--- src/rtl/cdc_handshake_rx.sv ---
// Responder side of a 4-phase req/ack bundled-data clock-domain crossing.
// Synchronizes req_in, captures data_in once, and offers it via valid/ready before acknowledging.
module cdc_handshake_rx #(
  parameter int DATA_WIDTH  = 8,
  parameter int SYNC_STAGES = 2,
  parameter int CNT_WIDTH   = 16
) (
  input  logic                  clk,
  input  logic                  rst_n,
  input  logic                  req_in,
  input  logic [DATA_WIDTH-1:0] data_in,
  output logic                  ack_out,
  output logic [DATA_WIDTH-1:0] data_out,
  output logic                  data_valid,
  input  logic                  data_ready,
  output logic                  busy,
  output logic [CNT_WIDTH-1:0]  xfer_cnt,
  output logic                  proto_err
);

  typedef enum logic [1:0] {IDLE, VALID, ACK} state_t;

  state_t                 state, state_nxt;
  logic [SYNC_STAGES-1:0] sync_q;
  logic                   req_s;
  logic                   capture, accept, err_set;

  // Only the request level crosses; data_in is stable by the bundled-data rule.
  always_ff @(posedge clk or negedge rst_n) begin
    if (!rst_n) sync_q <= '0;
    else        sync_q <= {sync_q[SYNC_STAGES-2:0], req_in};
  end

  assign req_s = sync_q[SYNC_STAGES-1];

  always_comb begin
    state_nxt = state;
    capture   = 1'b0;
    accept    = 1'b0;
    err_set   = 1'b0;
    case (state)
      IDLE: if (req_s) begin
        capture   = 1'b1;
        state_nxt = VALID;
      end
      VALID: begin
        // Early withdrawal is flagged but the offered word still completes.
        if (!req_s) err_set = 1'b1;
        if (data_ready) begin
          accept    = 1'b1;
          state_nxt = ACK;
        end
      end
      ACK: if (!req_s) state_nxt = IDLE;
      default: state_nxt = IDLE;
    endcase
  end

  // ack_out and data_valid are dedicated flops so nothing decoded reaches the other domain.
  always_ff @(posedge clk or negedge rst_n) begin
    if (!rst_n) begin
      state      <= IDLE;
      ack_out    <= 1'b0;
      data_valid <= 1'b0;
      data_out   <= '0;
      xfer_cnt   <= '0;
      proto_err  <= 1'b0;
    end else begin
      state      <= state_nxt;
      ack_out    <= (state_nxt == ACK);
      data_valid <= (state_nxt == VALID);
      if (capture) data_out  <= data_in;
      if (accept)  xfer_cnt  <= xfer_cnt + CNT_WIDTH'(1);
      if (err_set) proto_err <= 1'b1;
    end
  end

  assign busy = (state != IDLE);

endmodule

--- config.mk ---
export PLATFORM = asap7
export DESIGN_NAME = cdc_handshake_rx
export DESIGN_NICKNAME = d
export VERILOG_FILES = /design/src/rtl/cdc_handshake_rx.sv
export SDC_FILE = /design/constraint.sdc
export NUM_CORES = 1
export LEC_CHECK = 0
export BUFFER_PORTS_ARGS = -buffer_cell BUFx4_ASAP7_75t_R
export CORE_UTILIZATION = 57
export CORNER = BC
export DETAILED_ROUTE_END_ITERATION = 7
export PLACE_DENSITY = 0.85
export SYNTH_ARGS = -nofsm -noshare
export SYNTH_HDL_FRONTEND = slang
export SYNTH_SLANG_ARGS = --single-unit
--- constraint.sdc ---
# times in ps, capacitances in fF
create_clock -name clk -period 470 [get_ports clk]
set_input_delay 47 -clock clk [delete_from_list [all_inputs] [get_ports clk]]
set_output_delay 47 -clock clk [all_outputs]
set_load 1 [all_outputs]
; ---- Word-level counts from Yosys, hierarchy flattened
; Cells that the tools add are included.
[totals]
out_inout_bits = 28
register_bits = 31
wordCells = 24
[op_classes]
eq_ne = 4
n_addsub = 1
mux = 10
reduce_logical = 2
[ops]
columns = op, n
row1 = 16-bit by 1-bit adder with 16-bit output (second input constant), 1
row2 = 1-bit 2-to-1 mux, 6
row3 = 2-bit 2-to-1 mux, 3
row4 = 2-bit one-hot mux with 3 select lines, 1
row5 = 2-bit by 1-bit == test with 1-bit output (second input constant), 2
row6 = 2-bit == test (second input constant), 2
row7 = 2-bit logical NOT, 1
row8 = 2-bit nonzero test, 1

; ---- Longest topological paths before layout
; Gate-level depths: netlist (run 1).
[depth]
word_depth = 3
mapped_depth = 5
ltp_nobuf = 4

; ---- Worst setup path after synthesis (run 1)
; OpenSTA, ideal clock, no wires.
[synth_path]
kind = flip-flop to flip-flop
startpoint = register xfer_cnt[0]
endpoint = register xfer_cnt[9]
setup_slack_ps = 291.5
arrival_ps = 163.3
required_ps = 454.8
stages_incl_launch_ff = 6
synth_period_minus_slack_ps = 178.5
path_cell_list = DFFASRHQNx1 -> OR2x2 -> OR5x1 -> BUFx6f -> OR5x1 -> XNOR2x1
[synth_via]
elab_chain_len = 1
[synth_lines]
columns = element, line_no
row1 = "start, declared", 17  ; output logic [CNT_WIDTH-1:0] xfer_cnt,
row2 = "start signal, assigned", 73  ; if (accept) xfer_cnt <= xfer_cnt + CNT_WIDTH'(1);
row3 = 16-bit by 1-bit adder with 16-bit output, 73
; Every way passes these cells.
; A chain may end at the register's enable or synchronous reset.

; ---- Final worst setup path (run 1)
[layout_path]
startpoint = register xfer_cnt[0]
endpoint = register xfer_cnt[15]
; The elaborated chain is that of the path after synthesis.

==> run summary, run 1 <==
final routed wirelength across all metal layers -> 321 microns
min cycle time layout -> 197 ps
fraction of the core area covered by cells at the end of the flow -> 80.9%
Sw Ratio -> 31.8%
number of CTS-inserted buffers -> 5
share of synthesized area occupied by flip-flops and latches -> 55.7%
pre-CTS setup slack -> 280 ps
part of the total power dissipated in the clock network -> 18.6%
number of ports placed on the die boundary -> 40
number of standard cells in the layout, taps in and fillers out -> 238
instance count of the mapped netlist -> 125
Die Height -> 7.88 microns
WL per Instance -> 1.35 microns
Total Die Area -> 62.1 sq um
clock edge transition at the registers on the reported setup and hold paths -> 20 ps
drc violations -> 0
most common cell after layout, fill and taps aside -> BUFx4_ASAP7_75t_R
final antenna diode count -> 0
port buffer count -> 39
number of buffers on the longest clock path -> 2
sequential standard cell area -> 11.0 sq um
net count of the finished layout -> 207
initial cell density of the core -> 59.7%
setup TNS -> 0 ps
maximum clock skew at final layout -> 3.04 ps
combinational share of power -> 41.6%
clock tree from TritonCTS -> done
fraction of final layout cells sized beyond drive strength 1 -> 33.7%
count of filler cells inserted in the layout -> 145
design internal power -> 287 uW
max-slew violation total from the final report -> 0
required arrival time at the worst endpoint -> 492 ps
TritonCTS Sinks -> 29
Post-CTS Repair Setup Buffers -> 0
final critical-path share of the clock period -> 41.9%
Core Box Area -> 33.1 sq um
total placed cells including tap cells -> 230
post-route ant nets -> 0
startpoint types -> flip-flop
signal arrival time at the worst endpoint -> 220 ps
total area of multi-input combinational cells -> 7.04 sq um
power per cell area -> 15800 mW/mm^2
final worst hold slack -> 12.4 ps
Mapped Area -> 19.7 sq um
CTS H-tree depth -> 2
Max Clk Rate -> 5.08 GHz
library cells used by synthesis -> 22
Warnings, synthesis -> 1
Max FO, Critical Path -> 10
Net Sw Power -> 134 uW
all-layer global routing usage -> 7.22%
part of the total power dissipated in sequential elements -> 39.8%
final number of hold-violating endpoints -> 0
area added between synthesis and finish -> 35.5%
die outline width -> 7.88 microns
master cell of the clock root buffer -> BUFx2_ASAP7_75t_R
number of optimization iterations in the first detailed-route pass -> 2
worst supply voltage drop on vdd -> 9.10 mV
post-CTS resize count -> 0
post-detailed-placement half-perimeter wirelength -> 245 microns
status -> finished clean
global-route wire length before repair -> 546 microns
GPL Wtd Cong -> 0.495
total overflow reported by the global router -> 0
row cnt -> 21
Via-to-Cell Ratio -> 5.22
RSZ-0062 raised after global routing -> no
leakage power -> 0.0131 uW
number of buffers added to fix hold violations after cts -> 0
clock latency on the worst-skew pair -> 36 ps
number of max-cap violations -> 0
category of the worst setup path capture point -> flip-flop
vias in the first global route -> 1251
total setup violations reported at the end of the flow -> 0
most used cells in the layout excluding fill and tap cells -> BUFx4_ASAP7_75t_R, DFFASRHQNx1_ASAP7_75t_R, TIEHIx1_ASAP7_75t_R
Detailed Route Iter0 Violations -> 16
largest net degree at the start of global routing -> 30
via count -> 1242
fin worst setup slack -> 273 ps
relative slew slack -> 68.8%
class of the tightest hold or removal check -> in2reg
mean post-synth cell area -> 0.158 sq um
classification of the worst setup path -> reg2reg
count of state elements after synthesis -> 29
transition at the pin with the smallest max-transition slack -> 99.9 ps
## kinds of logic (layout without fill, tap and decap cells)
kind of cell	count (synthesis)	count (layout)	synth area share, %
xor gates and xnor gates	15	15	12.7
buffers and inverters	33	76	8.35
and+or+nand+nor	37	37	18.3
DFF	29	29	55.7
other	1	29	0.222
AOI/OAI and AO/OA	10	10	4.73
## through the flow
step / total power [uW] / area (sq um)
2_1_floorplan: 274 / 21.0
3_3_place_gp: 343 / 25.8
3_5_place_dp: 346 / 25.8
4_1_cts: 424 / 26.7
5_1_grt: 437 / 26.7
6_report: 422 / 26.7
## metal layers
| layer | vias up | track usage [%] | routed length [microns] |
|---|---|---|---|
| M1 | 486 | - | - |
| M2 | 648 | 14.8 | 110 |
| M3 | 79 | 13.7 | 152 |
| M4 | 29 | 4.03 | 34 |
| M5 | 0 | 3.60 | 24 |
| M6 | 0 | 0 | 0 |
| M7 | - | 0 | 0 |
## power groups by stage
| stage | registers, uW | logic [uW] | clock network [uW] |
|---|---|---|---|
| 3_5_place_dp | 170 | 176 | 0 |
| 6_report | 168 | 175 | 78.6 |
| 5_1_grt | 171 | 183 | 82.7 |
| 2_1_floorplan | 162 | 112 | 0 |
| 3_3_place_gp | 169 | 174 | 0 |
| 4_1_cts | 168 | 177 | 79.6 |
## path summary, 6_finish.rpt
path | start | endpoint | slack, ps | cells after the start
max in group asynchronous | rst_n | xfer_cnt[13] | 436 | 1
worst max-delay path | xfer_cnt[0] | xfer_cnt[15] | 273 | 4
worst min-delay path | req_in | sync_q[0] | 12 | 1
min in group asynchronous | rst_n | xfer_cnt[5] | 16 | 1
worst min register to register | sync_q[0] | sync_q[1] | 29 | 1
worst max register to register | xfer_cnt[0] | xfer_cnt[15] | 273 | 4
## synth_stat cells
cell	count	area [sq um]
DFFASRHQNx1_ASAP7_75t_R	29	11.0
INVx1_ASAP7_75t_R	28	1.22
NOR2x1_ASAP7_75t_R	11	0.962
AO21x1_ASAP7_75t_R	8	0.700
XNOR2x2_ASAP7_75t_R	8	1.28
XNOR2x1_ASAP7_75t_R	7	1.22
OR5x1_ASAP7_75t_R	6	0.700
OR3x1_ASAP7_75t_R	5	0.437
BUFx2_ASAP7_75t_R	3	0.219
NAND2x1_ASAP7_75t_R	3	0.262
OR2x2_ASAP7_75t_R	3	0.262
OR4x2_ASAP7_75t_R	3	0.350
OR4x1_ASAP7_75t_R	2	0.204
AND2x2_ASAP7_75t_R	1	0.0875
AND3x1_ASAP7_75t_R	1	0.0875
BUFx6f_ASAP7_75t_R	1	0.146
INVx2_ASAP7_75t_R	1	0.0583
OA211x2_ASAP7_75t_R	1	0.117
OAI21x1_ASAP7_75t_R	1	0.117
OR2x4_ASAP7_75t_R	1	0.117
OR3x4_ASAP7_75t_R	1	0.131
TIEHIx1_ASAP7_75t_R	1	0.0437
## sequential cells by signal, indices dropped and copies added (netlist names)
register / cells
proto_err: 1
ack_out: 1
sync_q: 2
data_out: 8
xfer_cnt: 16
state: 1
## layout make-up
type	count	share of cell area, %
clock buffers	8	3.54
flip-flops and latches	29	41.1
tie cells	29	4.74
inverters	29	4.80
repair buffers	39	14.9
multi-input cells	62	26.3
well taps	42	4.58
## worst max-delay path: stages (launching register included)
cell	delay (ps)
DFFASRHQNx1_ASAP7_75t_R	51
OR2x2_ASAP7_75t_R	23
OR5x1_ASAP7_75t_R	53
OR4x1_ASAP7_75t_R	33
XNOR2x2_ASAP7_75t_R	21
(Power assumes the default switching activity.)
==> run 2: changes to the inputs <==
--- a/config.mk
+++ b/config.mk
@@ -6,10 +6,10 @@
 export NUM_CORES = 1
 export LEC_CHECK = 0
 export BUFFER_PORTS_ARGS = -buffer_cell BUFx4_ASAP7_75t_R
-export CORE_UTILIZATION = 57
+export CORE_UTILIZATION = 53
 export CORNER = BC
 export DETAILED_ROUTE_END_ITERATION = 7
-export PLACE_DENSITY = 0.85
+export PLACE_DENSITY = 0.79
 export SYNTH_ARGS = -nofsm -noshare
 export SYNTH_HDL_FRONTEND = slang
 export SYNTH_SLANG_ARGS = --single-unit
==> constraint.sdc (replaced) <==
# times in ps, capacitances in fF
create_clock -name clk -period 200 [get_ports clk]
set_input_delay 20 -clock clk [delete_from_list [all_inputs] [get_ports clk]]
set_output_delay 20 -clock clk [all_outputs]
set_load 1 [all_outputs]
==> run 2 against run 1 <==
Compared with the run above:
- combinational power rose to 2.6 times the previous value
- clock power rose by 130%
- global-route usage fell by 0.12 points
- sequential cell count did not move
- sequential share of layout area fell by 1.7 points
- via count rose by 8.3%
- critical path type unchanged
- critical endpoint unchanged
- largest power group unchanged
==> run summary, run 2 (synthesized netlist as in run 1, its figures left out) <==
total setup violations reported at the end of the flow -> 0 (unchanged)
Max FO, Critical Path -> 14 (was 10)
leakage power -> 0.0138 uW (was 0.0131 uW)
fin worst setup slack -> 14.0 ps (was 273 ps)
clock latency on the worst-skew pair -> 36 ps (about the same)
vias in the first global route -> 1295 (was 1251)
most common cell after layout, fill and taps aside -> BUFx4_ASAP7_75t_R (unchanged)
Max Clk Rate -> 5.38 GHz (was 5.08 GHz)
final number of hold-violating endpoints -> 0 (unchanged)
reg-to-reg endpoint -> xfer_cnt[15] (unchanged)
count of filler cells inserted in the layout -> 161 (was 145)
Sw Ratio -> 32.0% (was 31.8%)
TritonCTS Sinks -> 29 (unchanged)
clock tree from TritonCTS -> done (unchanged)
worst supply voltage drop on vdd -> 11.1 mV (was 9.10 mV)
setup TNS -> 0 ps (unchanged)
number of buffers on the longest clock path -> 2 (unchanged)
Hold Path End -> sync_q[0] (unchanged)
overall power after layout -> 1010 uW (was 422 uW)
required arrival time at the worst endpoint -> 223 ps (was 492 ps)
post-route ant nets -> 0 (unchanged)
clock edge transition at the registers on the reported setup and hold paths -> 20 ps (about the same)
combinational share of power -> 44.4% (was 41.6%)
Post-CTS Repair Setup Buffers -> 0 (unchanged)
part of the total power dissipated in sequential elements -> 37.8% (was 39.8%)
all-layer global routing usage -> 7.11% (was 7.22%)
number of optimization iterations in the first detailed-route pass -> 3 (was 2)
Hold Path Stages -> 3 (was 1)
final routed wirelength across all metal layers -> 349 microns (was 321 microns)
global-route wire length before repair -> 595 microns (was 546 microns)
Die Height -> 8.10 microns (was 7.88 microns)
pre-CTS setup slack -> 16.7 ps (was 280 ps)
Min-Delay Startpoint -> req_in (unchanged)
design internal power -> 689 uW (was 287 uW)
delay contributed by the slowest stage of the critical path -> 56 ps (was 53 ps)
GPL Wtd Cong -> 0.519 (was 0.495)
maximum clock skew at final layout -> 3.08 ps (was 3.04 ps)
fraction of the core area covered by cells at the end of the flow -> 77.6% (was 80.9%)
Core Box Area -> 35.9 sq um (was 33.1 sq um)
Largest register FFs -> 16 (unchanged)
classification of the worst setup path -> reg2reg (unchanged)
area added between synthesis and finish -> 41.4% (was 35.5%)
row cnt -> 22 (was 21)
status -> finished clean (unchanged)
Detailed Route Iter0 Violations -> 28 (was 16)
min cycle time layout -> 186 ps (was 197 ps)
category of the worst setup path capture point -> flip-flop (unchanged)
die outline width -> 8.10 microns (was 7.88 microns)
max-slew violation total from the final report -> 0 (unchanged)
largest net degree at the start of global routing -> 30 (unchanged)
most flop-heavy register -> xfer_cnt (unchanged)
critical path launch point -> ack_out (was xfer_cnt[0])
power per cell area -> 36300 mW/mm^2 (was 15800 mW/mm^2)
part of the total power dissipated in the clock network -> 17.8% (was 18.6%)
startpoint of the worst-slack reg-to-reg timing path -> ack_out (was xfer_cnt[0])
initial cell density of the core -> 54.9% (was 59.7%)
Net Sw Power -> 324 uW (was 134 uW)
drc violations -> 0 (unchanged)
number of max-cap violations -> 0 (unchanged)
Slowest cell on crit path -> DFFASRHQNx1_ASAP7_75t_R (was OR5x1_ASAP7_75t_R)
total overflow reported by the global router -> 0 (unchanged)
number of ports placed on the die boundary -> 40 (unchanged)
via count -> 1345 (was 1242)
net count of the finished layout -> 222 (was 207)
count of cells along the worst register-to-register path -> 4 (unchanged)
number of CTS-inserted buffers -> 5 (unchanged)
transition at the pin with the smallest max-transition slack -> 94.8 ps (was 99.9 ps)
RSZ-0062 raised after global routing -> no (unchanged)
final antenna diode count -> 0 (unchanged)
class of the tightest hold or removal check -> in2reg (unchanged)
Total Die Area -> 65.6 sq um (was 62.1 sq um)
final critical-path share of the clock period -> 93.0% (was 41.9%)
relative slew slack -> 70.4% (was 68.8%)
final worst hold slack -> 10.2 ps (was 12.4 ps)
WL per Instance -> 1.37 microns (was 1.35 microns)
CP cell instances -> INVx2 > OR3x1 > OR4x1 > XNOR2x2 (was OR2x2 > OR5x1 > OR4x1 > XNOR2x2)
most used cells in the layout excluding fill and tap cells -> BUFx4_ASAP7_75t_R, DFFASRHQNx1_ASAP7_75t_R, TIEHIx1_ASAP7_75t_R (unchanged)
master cell of the clock root buffer -> BUFx2_ASAP7_75t_R (unchanged)
signal arrival time at the worst endpoint -> 209 ps (was 220 ps)
Via-to-Cell Ratio -> 5.27 (was 5.22)
CTS H-tree depth -> 2 (unchanged)
slack of the worst reg-to-reg path -> 14 ps (was 273 ps)
startpoint types -> flip-flop (unchanged)
port buffer count -> 39 (unchanged)
post-detailed-placement half-perimeter wirelength -> 263 microns (was 245 microns)
fraction of final layout cells sized beyond drive strength 1 -> 38.4% (was 33.7%)
largest registers in the final layout -> xfer_cnt: 16 flops, data_out: 8 flops, sync_q: 2 flops (unchanged)
run 2: critical path: cells and delay by family (launching register included):
family | cells | cell delay (ps)
DFF | 1 | 56
xor gates and xnor gates | 1 | 21
and+or+nand+nor | 2 | 84
buffers and inverters | 1 | 10
run 2: metrics by stage:
step / instance area [sq um] / std cells
after floorplan: 21.0 / 153
after global placement: 26.1 / 235
after detailed placement: 26.1 / 235
after CTS: 27.7 / 252
after global routing: 27.9 / 255
final: 27.9 / 255
run 2: power by group through the flow:
stage	registers, uW	logic (uW)	clock network, uW
after floorplan	381	262	0
after global placement	385	439	0
after detailed placement	387	446	0
after CTS	383	452	183
after global routing	388	469	189
final	382	450	181
run 2: layout make-up:
type	instances	area (sq um)	share of cell area, %
tap	44	1.28	4.60
tie	29	1.27	4.55
inverter	29	1.28	4.60
sequential	29	11.0	39.4
multi-input combinational	62	7.04	25.2
clock buffer	8	0.904	3.24
timing repair buffer	54	5.12	18.3
run 2: repair_timing:
item	in CTS	in global routing
resized for setup	0	0
endpoints found under the hold margin	36	3
hold buffers	9	3
run 2: per-layer routing:
| metal | GRT usage [%] | routed length [microns] | up-vias | share of wire, % |
|---|---|---|---|---|
| M1 | - | - | 515 | - |
| M2 | 15.3 | 124 | 721 | 36 |
| M3 | 13.7 | 171 | 87 | 49 |
| M4 | 3.68 | 35 | 22 | 10 |
| M5 | 2.56 | 16 | 0 | 4.6 |
| M6 | 0 | 0 | 0 | 0 |
| M7 | 0 | 0 | - | 0 |
run 2: worst max path at each step:
stage | end | cells past startpoint | slack (ps)
global placement | xfer_cnt[13] | 4 | 20
floorplan | xfer_cnt[9] | 5 | 21
CTS | xfer_cnt[15] | 4 | 14
global route | xfer_cnt[13] | 4 | 9
finish | xfer_cnt[15] | 4 | 14
detailed placement | xfer_cnt[15] | 4 | 17
==> run 3: changes to the inputs <==
==> constraint.sdc (replaced) <==
# times in ps, capacitances in fF
create_clock -name clk -period 200 [get_ports clk]
set_input_delay 30 -clock clk [delete_from_list [all_inputs] [get_ports clk]]
set_output_delay 30 -clock clk [all_outputs]
set_load 1 [all_outputs]
==> run 3 against run 2 <==
Compared with the run above:
- die area unchanged
- hold slack got worse by 2.9 ps
- register-to-register slack about the same
- clock power about the same
- setup slack improved by 0.066 ps
- largest cell class unchanged
- highest routed layer unchanged
==> run summary, run 3 (synthesized netlist as in run 1, its figures left out) <==
Via-to-Cell Ratio -> 5.31 (was 5.27)
min cycle time layout -> 186 ps (about the same)
Core Box Area -> 35.9 sq um (unchanged)
classification of the worst setup path -> reg2reg (unchanged)
most common cell after layout, fill and taps aside -> BUFx4_ASAP7_75t_R (unchanged)
clock edge transition at the registers on the reported setup and hold paths -> 20 ps (about the same)
delay-heaviest family, CP -> simple AND/OR/NAND/NOR gates (unchanged)
Max FO, Critical Path -> 10 (was 14)
post-route ant nets -> 0 (unchanged)
vias in the first global route -> 1250 (was 1295)
worst supply voltage drop on vdd -> 11.0 mV (was 11.1 mV)
Total Die Area -> 65.6 sq um (unchanged)
Hold Path Stages -> 2 (was 3)
maximum clock skew at final layout -> 3.07 ps (was 3.08 ps)
global-route wire length before repair -> 578 microns (was 595 microns)
largest registers in the final layout -> xfer_cnt: 16 flops, data_out: 8 flops, sync_q: 2 flops (unchanged)
Detailed Route Iter0 Violations -> 28 (unchanged)
relative slew slack -> 70.4% (about the same)
delay contributed by the slowest stage of the critical path -> 53 ps (was 56 ps)
number of max-cap violations -> 0 (unchanged)
number of buffers added to fix hold violations after cts -> 1 (was 9)
drc violations -> 0 (unchanged)
setup TNS -> 0 ps (unchanged)
Post-CTS Repair Setup Buffers -> 0 (unchanged)
status -> finished clean (unchanged)
reg-to-reg endpoint -> xfer_cnt[13] (was xfer_cnt[15])
Min-Delay Startpoint -> req_in (unchanged)
most used cells in the layout excluding fill and tap cells -> BUFx4_ASAP7_75t_R, DFFASRHQNx1_ASAP7_75t_R, TIEHIx1_ASAP7_75t_R (unchanged)
post-detailed-placement half-perimeter wirelength -> 263 microns (unchanged)
fraction of final layout cells sized beyond drive strength 1 -> 35.3% (was 38.4%)
length of routed M3 wiring -> 165 microns (was 171 microns)
port buffer count -> 39 (unchanged)
M2 Wirelength -> 121 microns (was 124 microns)
final number of hold-violating endpoints -> 0 (unchanged)
WL per Instance -> 1.39 microns (was 1.37 microns)
final routed wirelength across all metal layers -> 340 microns (was 349 microns)
final antenna diode count -> 0 (unchanged)
leakage power -> 0.0133 uW (was 0.0138 uW)
fin worst setup slack -> 14.1 ps (was 14.0 ps)
largest net degree at the start of global routing -> 30 (unchanged)
number of CTS-inserted buffers -> 5 (unchanged)
Slowest cell on crit path -> OR5x1_ASAP7_75t_R (was DFFASRHQNx1_ASAP7_75t_R)
number of optimization iterations in the first detailed-route pass -> 3 (unchanged)
CTS H-tree depth -> 2 (unchanged)
die outline width -> 8.10 microns (unchanged)
class of the tightest hold or removal check -> in2reg (unchanged)
Buf/Inv on CP -> 0 (was 1)
TritonCTS Sinks -> 29 (unchanged)
Largest register FFs -> 16 (unchanged)
all-layer global routing usage -> 6.93% (was 7.11%)
signal arrival time at the worst endpoint -> 209 ps (about the same)
number of buffers on the longest clock path -> 2 (unchanged)
max-slew violation total from the final report -> 0 (unchanged)
post-CTS resize count -> 0 (unchanged)
total setup violations reported at the end of the flow -> 0 (unchanged)
required arrival time at the worst endpoint -> 223 ps (about the same)
count of filler cells inserted in the layout -> 176 (was 161)
transition at the pin with the smallest max-transition slack -> 94.8 ps (about the same)
category of the worst setup path capture point -> flip-flop (unchanged)
CP cell instances -> OR2x2 > OR5x1 > OR4x1 > XNOR2x2 (was INVx2 > OR3x1 > OR4x1 > XNOR2x2)
final critical-path share of the clock period -> 93.0% (about the same)
slack of the worst reg-to-reg path -> 14 ps (about the same)
area added between synthesis and finish -> 37.7% (was 41.4%)
startpoint of the worst-slack reg-to-reg timing path -> xfer_cnt[0] (was ack_out)
master cell of the clock root buffer -> BUFx2_ASAP7_75t_R (unchanged)
clock tree from TritonCTS -> done (unchanged)
startpoint types -> flip-flop (unchanged)
RSZ-0062 raised after global routing -> no (unchanged)
number of ports placed on the die boundary -> 40 (unchanged)
net count of the finished layout -> 212 (was 222)
pre-CTS setup slack -> 16.7 ps (unchanged)
total area of multi-input combinational cells -> 7.04 sq um (unchanged)
clock latency on the worst-skew pair -> 36 ps (about the same)
power per cell area -> 37100 mW/mm^2 (was 36300 mW/mm^2)
M4 Routed Length -> 36 microns (was 35 microns)
Max Clk Rate -> 5.38 GHz (about the same)
Hold Path End -> sync_q[0] (unchanged)
GPL Wtd Cong -> 0.519 (unchanged)
via count -> 1302 (was 1345)
sequential standard cell area -> 11.0 sq um (unchanged)
initial cell density of the core -> 54.9% (unchanged)
Die Height -> 8.10 microns (unchanged)
row cnt -> 22 (unchanged)
most flop-heavy register -> xfer_cnt (unchanged)
count of cells along the worst register-to-register path -> 4 (unchanged)
total overflow reported by the global router -> 0 (unchanged)
==> run 3: cell count changes in the layout (fill, tap and decap cells not counted), sizes merged <==
| cell | delta |
|---|---|
| BUF | -10 |
==> run 3: where the power goes <==
part / internal (uW) / switching (uW)
logic: 266 / 179
clock network: 107 / 73.8
registers: 312 / 70.0
==> run 3: stage by stage <==
step / cell area [sq um] / std cells / total power, uW / hold WS [ps] / utilization [%]
5_1_grt: 27.2 / 245 / 1040 / 4.53 / 75.6
4_1_cts: 27.1 / 244 / 1020 / 0.341 / 75.4
6_report: 27.2 / 245 / 1010 / 7.23 / 75.6
3_3_place_gp: 26.1 / 235 / 824 / 31.4 / 72.7
3_5_place_dp: 26.1 / 235 / 833 / 31.8 / 72.7
2_1_floorplan: 21.0 / 153 / 643 / 13.1 / -
==> run 3: per-layer routing <==
metal	GRT usage, %	vias up	part of all wire, %
M2	14.8	702	36
M7	0	-	0
M3	13.3	83	49
M4	3.68	22	11
M6	0	0	0
M1	-	495	-
M5	2.56	0	4.7
==> run 3: how the worst max path moves through the flow <==
stage / start / end / slack (ps) / depth (start not counted)
6_report: xfer_cnt[0] / xfer_cnt[13] / 14 / 4
5_1_grt: ack_out / xfer_cnt[13] / 9 / 4
4_1_cts: xfer_cnt[0] / xfer_cnt[15] / 14 / 4
3_5_place_dp: xfer_cnt[0] / xfer_cnt[15] / 17 / 4
3_3_place_gp: xfer_cnt[0] / xfer_cnt[13] / 20 / 4
2_1_floorplan: xfer_cnt[0] / xfer_cnt[9] / 21 / 5
==> run 3: layout make-up <==
type                    instances  share of cell area, %
inverters                      29                   4.72
well taps                      44                   4.72
tie cells                      29                   4.67
multi-input cells              62                   25.9
repair buffers                 44                   16.2
flip-flops and latches         29                   40.5
clock buffers                   8                   3.33
